===== src/rtl/filter_pkg.sv =====
// Shared definitions for the FIR MAC decimator: default widths, FSM encoding,
// legal decimation ratios and Q-format constants.
package filter_pkg;

  localparam int DEF_DATA_W    = 16;
  localparam int DEF_COEF_W    = 18;
  localparam int DEF_NUM_TAPS  = 32;
  localparam int DEF_ACC_WIDTH = 42;

  // Q1.15 sample times Q1.17 coefficient gives 32 fractional bits.
  localparam int ACC_FRAC = 32;

  localparam logic [4:0] DEC_1  = 5'd1;
  localparam logic [4:0] DEC_2  = 5'd2;
  localparam logic [4:0] DEC_4  = 5'd4;
  localparam logic [4:0] DEC_8  = 5'd8;
  localparam logic [4:0] DEC_16 = 5'd16;

  typedef enum logic [1:0] {
    IDLE  = 2'd0,
    MAC   = 2'd1,
    FLUSH = 2'd2
  } mac_state_t;

  // Unsupported ratios fall back to no decimation.
  function automatic logic [4:0] legal_dec(input logic [4:0] dec);
    case (dec)
      DEC_1, DEC_2, DEC_4, DEC_8, DEC_16: legal_dec = dec;
      default:                            legal_dec = DEC_1;
    endcase
  endfunction

endpackage


===== src/rtl/sample_delay_line.sv =====
// Circular sample buffer: one write per accepted sample, and a tap-offset read
// port that returns x[n-k] relative to the newest sample.
module sample_delay_line
  import filter_pkg::*;
#(
  parameter int DATA_W = DEF_DATA_W,
  parameter int DEPTH  = DEF_NUM_TAPS,
  localparam int AW    = $clog2(DEPTH)
) (
  input  logic              clk,
  input  logic              rst,
  input  logic              wr_en,
  input  logic [DATA_W-1:0] wr_data,
  input  logic [AW-1:0]     tap_offset,
  output logic [DATA_W-1:0] tap_data
);

  logic [DATA_W-1:0] mem_r [DEPTH];
  logic [AW-1:0]     wr_ptr_r;
  logic [AW-1:0]     rd_addr_s;

  // Sample storage and write pointer; depth is a power of two so the pointer wraps naturally.
  always_ff @(posedge clk or posedge rst) begin
    if (rst) begin
      wr_ptr_r <= '0;
      for (int i = 0; i < DEPTH; i++) begin
        mem_r[i] <= '0;
      end
    end else if (wr_en) begin
      mem_r[wr_ptr_r] <= wr_data;
      wr_ptr_r        <= wr_ptr_r + AW'(1'b1);
    end
  end

  // The newest sample sits one slot behind the write pointer.
  assign rd_addr_s = wr_ptr_r - AW'(1'b1) - tap_offset;
  assign tap_data  = mem_r[rd_addr_s];

endmodule


===== src/rtl/fir_mac_decimator.sv =====
// Serial MAC FIR decimator: one tap per clock against a programmable coefficient
// bank, emitting the unrounded Q10.32 accumulator with a one-cycle strobe.
module fir_mac_decimator
  import filter_pkg::*;
#(
  parameter int DATA_W    = DEF_DATA_W,
  parameter int COEF_W    = DEF_COEF_W,
  parameter int NUM_TAPS  = DEF_NUM_TAPS,
  parameter int ACC_WIDTH = DEF_ACC_WIDTH
) (
  input  logic                        clk,
  input  logic                        rst,
  input  logic [DATA_W-1:0]           data_in,
  input  logic                        valid_in,
  output logic                        ready,
  input  logic [4:0]                  dec_factor,
  input  logic                        coef_wr_en,
  input  logic [$clog2(NUM_TAPS)-1:0] coef_wr_addr,
  input  logic [COEF_W-1:0]           coef_wr_data,
  output logic [ACC_WIDTH-1:0]        acc_out,
  output logic                        acc_valid,
  output logic                        busy
);

  localparam int TAP_W  = $clog2(NUM_TAPS);
  localparam int PROD_W = DATA_W + COEF_W;

  if (ACC_WIDTH < DATA_W + COEF_W + TAP_W) begin : g_acc_width_check
    $error("ACC_WIDTH must be at least DATA_W + COEF_W + clog2(NUM_TAPS)");
  end
  if (NUM_TAPS < 2 || NUM_TAPS > 64 || (NUM_TAPS & (NUM_TAPS - 1)) != 0) begin : g_taps_check
    $error("NUM_TAPS must be a power of two between 2 and 64");
  end
  if ((DATA_W - 1) + (COEF_W - 1) != ACC_FRAC) begin : g_qformat_check
    $error("sample and coefficient fractional bits must sum to ACC_FRAC");
  end

  mac_state_t               state_r, state_nxt_s;
  logic                     ready_r, busy_r;
  logic [4:0]               phase_r, last_dec_r;
  logic [4:0]               dec_eff_s, phase_eff_s;
  logic                     accept_s, trigger_s, last_tap_s;
  logic [TAP_W-1:0]         tap_cnt_r;
  logic [COEF_W-1:0]        coef_r [NUM_TAPS];
  logic [COEF_W-1:0]        coef_s;
  logic [DATA_W-1:0]        tap_data_s;
  logic signed [PROD_W-1:0] prod_s, prod_r;
  logic                     prod_valid_r;
  logic signed [ACC_WIDTH-1:0] prod_ext_s, acc_r, acc_out_r;
  logic                     acc_valid_r;

  sample_delay_line #(
    .DATA_W (DATA_W),
    .DEPTH  (NUM_TAPS)
  ) u_delay (
    .clk        (clk),
    .rst        (rst),
    .wr_en      (accept_s),
    .wr_data    (data_in),
    .tap_offset (tap_cnt_r),
    .tap_data   (tap_data_s)
  );

  // A ratio change restarts the phase so the current sample becomes phase 0.
  assign accept_s    = valid_in & ready_r;
  assign dec_eff_s   = legal_dec(dec_factor);
  assign phase_eff_s = (dec_eff_s != last_dec_r) ? 5'd0 : phase_r;
  assign trigger_s   = accept_s && (phase_eff_s == dec_eff_s - 5'd1);
  assign last_tap_s  = (tap_cnt_r == {TAP_W{1'b1}});

  // Next-state logic for the MAC sequencer.
  always_comb begin
    state_nxt_s = state_r;
    case (state_r)
      IDLE: begin
        if (trigger_s) state_nxt_s = MAC;
        else           state_nxt_s = IDLE;
      end
      MAC: begin
        if (last_tap_s) state_nxt_s = FLUSH;
        else            state_nxt_s = MAC;
      end
      FLUSH:   state_nxt_s = IDLE;
      default: state_nxt_s = IDLE;
    endcase
  end

  // State register with registered handshake flags derived from the next state.
  always_ff @(posedge clk or posedge rst) begin
    if (rst) begin
      state_r <= IDLE;
      ready_r <= 1'b1;
      busy_r  <= 1'b0;
    end else begin
      state_r <= state_nxt_s;
      ready_r <= (state_nxt_s == IDLE);
      busy_r  <= (state_nxt_s != IDLE);
    end
  end

  // Phase counter and last sampled decimation ratio, both updated only on acceptance.
  always_ff @(posedge clk or posedge rst) begin
    if (rst) begin
      phase_r    <= 5'd0;
      last_dec_r <= DEC_1;
    end else if (accept_s) begin
      last_dec_r <= dec_eff_s;
      phase_r    <= trigger_s ? 5'd0 : phase_eff_s + 5'd1;
    end
  end

  // Coefficient bank; writes landing while a sequence runs are discarded.
  always_ff @(posedge clk or posedge rst) begin
    if (rst) begin
      for (int i = 0; i < NUM_TAPS; i++) begin
        coef_r[i] <= '0;
      end
    end else if (coef_wr_en && !busy_r) begin
      coef_r[coef_wr_addr] <= coef_wr_data;
    end
  end

  assign coef_s     = coef_r[tap_cnt_r];
  assign prod_s     = $signed({{COEF_W{tap_data_s[DATA_W-1]}}, tap_data_s})
                    * $signed({{DATA_W{coef_s[COEF_W-1]}}, coef_s});
  assign prod_ext_s = {{(ACC_WIDTH-PROD_W){prod_r[PROD_W-1]}}, prod_r};

  // Tap sequencing, product pipeline register and accumulator.
  always_ff @(posedge clk or posedge rst) begin
    if (rst) begin
      tap_cnt_r    <= '0;
      prod_r       <= '0;
      prod_valid_r <= 1'b0;
      acc_r        <= '0;
    end else begin
      prod_r       <= prod_s;
      prod_valid_r <= (state_r == MAC);
      if (state_r == IDLE && trigger_s) begin
        tap_cnt_r <= '0;
        acc_r     <= '0;
      end else begin
        if (state_r == MAC) tap_cnt_r <= tap_cnt_r + TAP_W'(1'b1);
        if (prod_valid_r)   acc_r     <= acc_r + prod_ext_s;
      end
    end
  end

  // Result register: FLUSH folds in the last product still in the pipeline.
  always_ff @(posedge clk or posedge rst) begin
    if (rst) begin
      acc_out_r   <= '0;
      acc_valid_r <= 1'b0;
    end else begin
      acc_valid_r <= (state_r == FLUSH);
      if (state_r == FLUSH) acc_out_r <= acc_r + prod_ext_s;
    end
  end

  assign ready     = ready_r;
  assign busy      = busy_r;
  assign acc_out   = acc_out_r;
  assign acc_valid = acc_valid_r;

endmodule


===== config.mk =====
export PLATFORM = ihp-sg13g2
export DESIGN_NAME = fir_mac_decimator
export DESIGN_NICKNAME = d
export VERILOG_FILES = /design/src/rtl/filter_pkg.sv /design/src/rtl/sample_delay_line.sv /design/src/rtl/fir_mac_decimator.sv
export SDC_FILE = /design/constraint.sdc
export NUM_CORES = 2
export LEC_CHECK = 0
export BUFFER_PORTS_ARGS = -buffer_cell sg13g2_buf_4
export CAP_MARGIN = 20
export CORE_UTILIZATION = 44
export CTS_BUF_LIST = sg13g2_buf_4
export CTS_CLUSTER_DIAMETER = 30
export CTS_CLUSTER_SIZE = 6
export DETAILED_ROUTE_END_ITERATION = 8
export SLEW_MARGIN = 40
export SYNTH_ARGS = -nofsm -noshare
export SYNTH_HDL_FRONTEND = slang
export SYNTH_HIERARCHICAL = 1
export SYNTH_SLANG_ARGS = --single-unit

===== constraint.sdc =====
create_clock -name clk -period 28.9 [get_ports clk]
set_input_delay 4.335 -clock clk [delete_from_list [all_inputs] [get_ports clk]]
set_output_delay 4.335 -clock clk [all_outputs]
set_load 0.1 [all_outputs]

==> flow_metrics.env <==
export IMPL_worstHoldPathCells=2
export IMPL_crit_path_end_kind="flip-flop"
export IMPL_min_to="acc_out[28]$_DFFE_PP0P_"
export IMPL_track_usage_pct=10.2
export IMPL_avgViaCountPerCell=7.04
export IMPL_drc=0
export IMPL_netlist_area_leader_share_pct=43.1
export IMPL_rr_endpoint="prod_r[33]$_DFF_PP0_"
export IMPL_holdBufCountCts=0
export IMPL_setup_tns_ns=0
export IMPL_cp_arrival_ns=9.36
export IMPL_min_from="acc_out[28]$_DFFE_PP0P_"
export IMPL_boundaryPins=93
export IMPL_cp_start_kind="flip-flop"
export IMPL_synthTopCellsByArea="dfrbpq_1 43%, mux2_1 16%, mux4_1 6.4%, xnor2_1 5.0%, buf_1 2.9%"
export IMPL_grt_pass1_vias=58900
export IMPL_critPathSlowestCell="a221oi_1"
export IMPL_final_hold_viol_count=0
export IMPL_cts_tree="built"
export IMPL_reg2reg_depth=42
export IMPL_hp_class="flip-flop to flip-flop"
export IMPL_critical_path_required_ns=29.45
export IMPL_grt_pass1_wl_mm=439
export IMPL_ys_flop_type="dfrbpq_1"
export IMPL_gr_total_overflow=0
export IMPL_ys_seq_area_share_pct=43.1
export IMPL_nets=7969
export IMPL_worstMarginPinSlew_ns=1.17
export IMPL_cts_setup_buffers=0
export IMPL_detail_route_wl_per_cell_microns=36.0
export IMPL_drv_fanout=1
export IMPL_skew_ns=0.0868
export IMPL_max_cap_viol_count=0
export IMPL_rsz0062_at_grt="false"
export IMPL_cts_buffers=400
export IMPL_cts_resized=0
export IMPL_yosysTopAreaCell="dfrbpq_1"
export IMPL_violations="max-fanout violations"
export IMPL_taps=0
export IMPL_row_count=148
export IMPL_die_h_microns=599
export IMPL_outcome="finished, violations left"
export IMPL_core_area_sq_um=316000
export IMPL_reg2reg_setup_slack_ns=20.10
export IMPL_critical_path_max_stage_delay_ns=0.68
export IMPL_syn_num_nets=7471
export IMPL_fmax_mhz=114
export IMPL_ys_ff_latch=1232
export IMPL_die_area_sq_um=359000
export IMPL_dp_hpwl_mm=222
export IMPL_clk_path_buf_depth=4
export IMPL_drive_above_1_share_pct=8.54
export IMPL_cts_sinks=1232
export IMPL_antenna_found_initial=1
export IMPL_antenna_cells=0
export IMPL_synth_cell_types=42
export IMPL_finalSetupViolCount=0
export IMPL_clk_latency_ns=0.75
export IMPL_worst_path_most_repeated_cell="o21ai_1"
export IMPL_drtIter0Drc=3453
export IMPL_first_pass_iters=5
export IMPL_initial_core_util_pct=44.4
export IMPL_synth_area_per_cell_sq_um=18.9
export IMPL_maxSlewViolCount=0
export IMPL_io_buffers=92
export IMPL_synth_area_sq_um=140000
export IMPL_h_tree_depth=6
export IMPL_syn2layout_area_growth_pct=4.57
export IMPL_min_period_ns=8.80
export IMPL_synth_cells=7423
export IMPL_r2r_start="tap_cnt_r[0]$_DFFE_PP0P_"
export IMPL_drt_wl_total_mm=293
export IMPL_antenna_left=0
export IMPL_grt_max_degree=17
export IMPL_worst_path_max_fanout=8
export IMPL_yosysWarningCount=4
export IMPL_post_route_period_util_pct=30.5
export IMPL_slew_headroom_pct=53.3
export IMPL_die_x_microns=599
export IMPL_via_count=57300
export IMPL_path_class="flip-flop to flip-flop"
export IMPL_cts_root_buffer="buf_4"
export IMPL_clkSlewWorstSetupHoldPaths_ns=0.04
export IMPL_gp_congestion=0.502
-- area by class of cell --
type	instances	area [sq um]
clock buffer	401	5820
clock inverter	227	1750
fill	17900	169000
inverter	116	633
multi-input combinational	5191	70200
sequential	1232	60400
timing repair buffer	980	7800
-- kinds of logic after synthesis --
| logic type | after synthesis | share of synthesized area, % |
|---|---|---|
| multiplexers | 1507 | 22.9 |
| flip-flops | 1232 | 43.1 |
| XOR/XNOR | 695 | 7.20 |
| buffers and inverters | 1000 | 6.84 |
| AO/OA/AOI/OAI | 1094 | 8.37 |
| AND/OR/NAND/NOR | 1895 | 11.6 |
-- sequential cells by signal, summed over array words and instances, names as in the netlist, 2 cells and up --
name and count:
last_dec_r 5, prod_r 34, state_r 2, coef_r 576, u_delay/wr_ptr_r 5, phase_r 5, u_delay/mem_r 512, tap_cnt_r 5
acc_out 42, acc_r 42
-- metal layers --
layer   vias up  wire length (microns)  track usage [%]
Metal1    28400                      -                -
Metal2    27400                 144000             23.3
Metal3     1485                 137000             17.5
Metal4       59                  10100            0.348
Metal5        -                   1240            0.116
-- metrics by stage --
step	std cells	hold WS [ns]	setup slack [ns]	util, %	area, sq um
4_1_cts	8146	0.289	20.27	46.4	147000
3_5_place_dp	7518	0.279	20.28	44.0	139000
3_3_place_gp	7518	0.274	20.37	44.0	139000
2_1_floorplan	7423	0.272	12.37	-	140000
6_report	8147	0.284	20.10	46.4	147000
5_1_grt	8147	0.303	19.56	46.4	147000
-- worst max path at each step --
stage	from	endpoint	slack (ns)	cells past startpoint
after floorplan	rst	acc_out[0]$_DFFE_PP0P_	12.37	1
after global placement	tap_cnt_r[0]$_DFFE_PP0P_	prod_r[33]$_DFF_PP0_	20.37	41
after detailed placement	tap_cnt_r[0]$_DFFE_PP0P_	prod_r[33]$_DFF_PP0_	20.28	41
after CTS	tap_cnt_r[0]$_DFFE_PP0P_	prod_r[33]$_DFF_PP0_	20.27	42
after global routing	tap_cnt_r[0]$_DFFE_PP0P_	prod_r[33]$_DFF_PP0_	19.56	42
final	tap_cnt_r[0]$_DFFE_PP0P_	prod_r[33]$_DFF_PP0_	20.10	42
-- critical path: cells and delay by family, from the launching register on --
family,cells,cell delay (ns)
AO/OA/AOI/OAI,21,3.46
buffers and inverters,5,1.59
XOR/XNOR,6,1.33
AND/OR/NAND/NOR,8,1.70
multiplexers,2,0.37
flip-flops,1,0.23
-- Yosys cell counts (2+ instances only) --
| library cell | instances |
|---|---|
| nor3_2 | 2 |
| buf_2 | 174 |
| inv_1 | 115 |
| xnor2_1 | 484 |
| nand2_2 | 5 |
| dfrbpq_1 | 1232 |
| xor2_1 | 211 |
| nor3_1 | 75 |
| and2_1 | 183 |
| or2_1 | 47 |
| buf_1 | 562 |
| or3_1 | 39 |
| mux2_1 | 1270 |
| nand3_1 | 115 |
| nor4_2 | 26 |
| buf_4 | 64 |
| a22oi_1 | 95 |
| nand3b_1 | 16 |
| nand2b_1 | 97 |
| buf_8 | 66 |
| nor2_1 | 529 |
| nor4_1 | 26 |
| a21o_1 | 143 |
| a21oi_1 | 250 |
| or4_1 | 21 |
| buf_16 | 18 |
| nor2_2 | 6 |
| nand4_1 | 67 |
| a221oi_1 | 196 |
| a21oi_2 | 9 |
| and3_1 | 25 |
| mux4_1 | 237 |
| nor2b_2 | 2 |
| nand2_1 | 538 |
| nor2b_1 | 57 |
| o21ai_1 | 400 |
| and4_1 | 16 |
-- cell usage in the layout (no fill, tap or decap), types with 195 or more instances in the layout --
cell | netlist | final
buf_1 | 562 | 887
mux2_1 | 1270 | 1270
mux4_1 | 237 | 237
xor2_1 | 211 | 211
o21ai_1 | 400 | 400
nand2_1 | 538 | 538
nor2_1 | 529 | 529
inv_1 | 115 | 195
buf_4 | 64 | 493
xnor2_1 | 484 | 484
dfrbpq_1 | 1232 | 1232
a21oi_1 | 250 | 250
a221oi_1 | 196 | 196
Power is not shown: default switching activity piles up to over one toggle a cycle in this logic, so the estimate is an artifact.
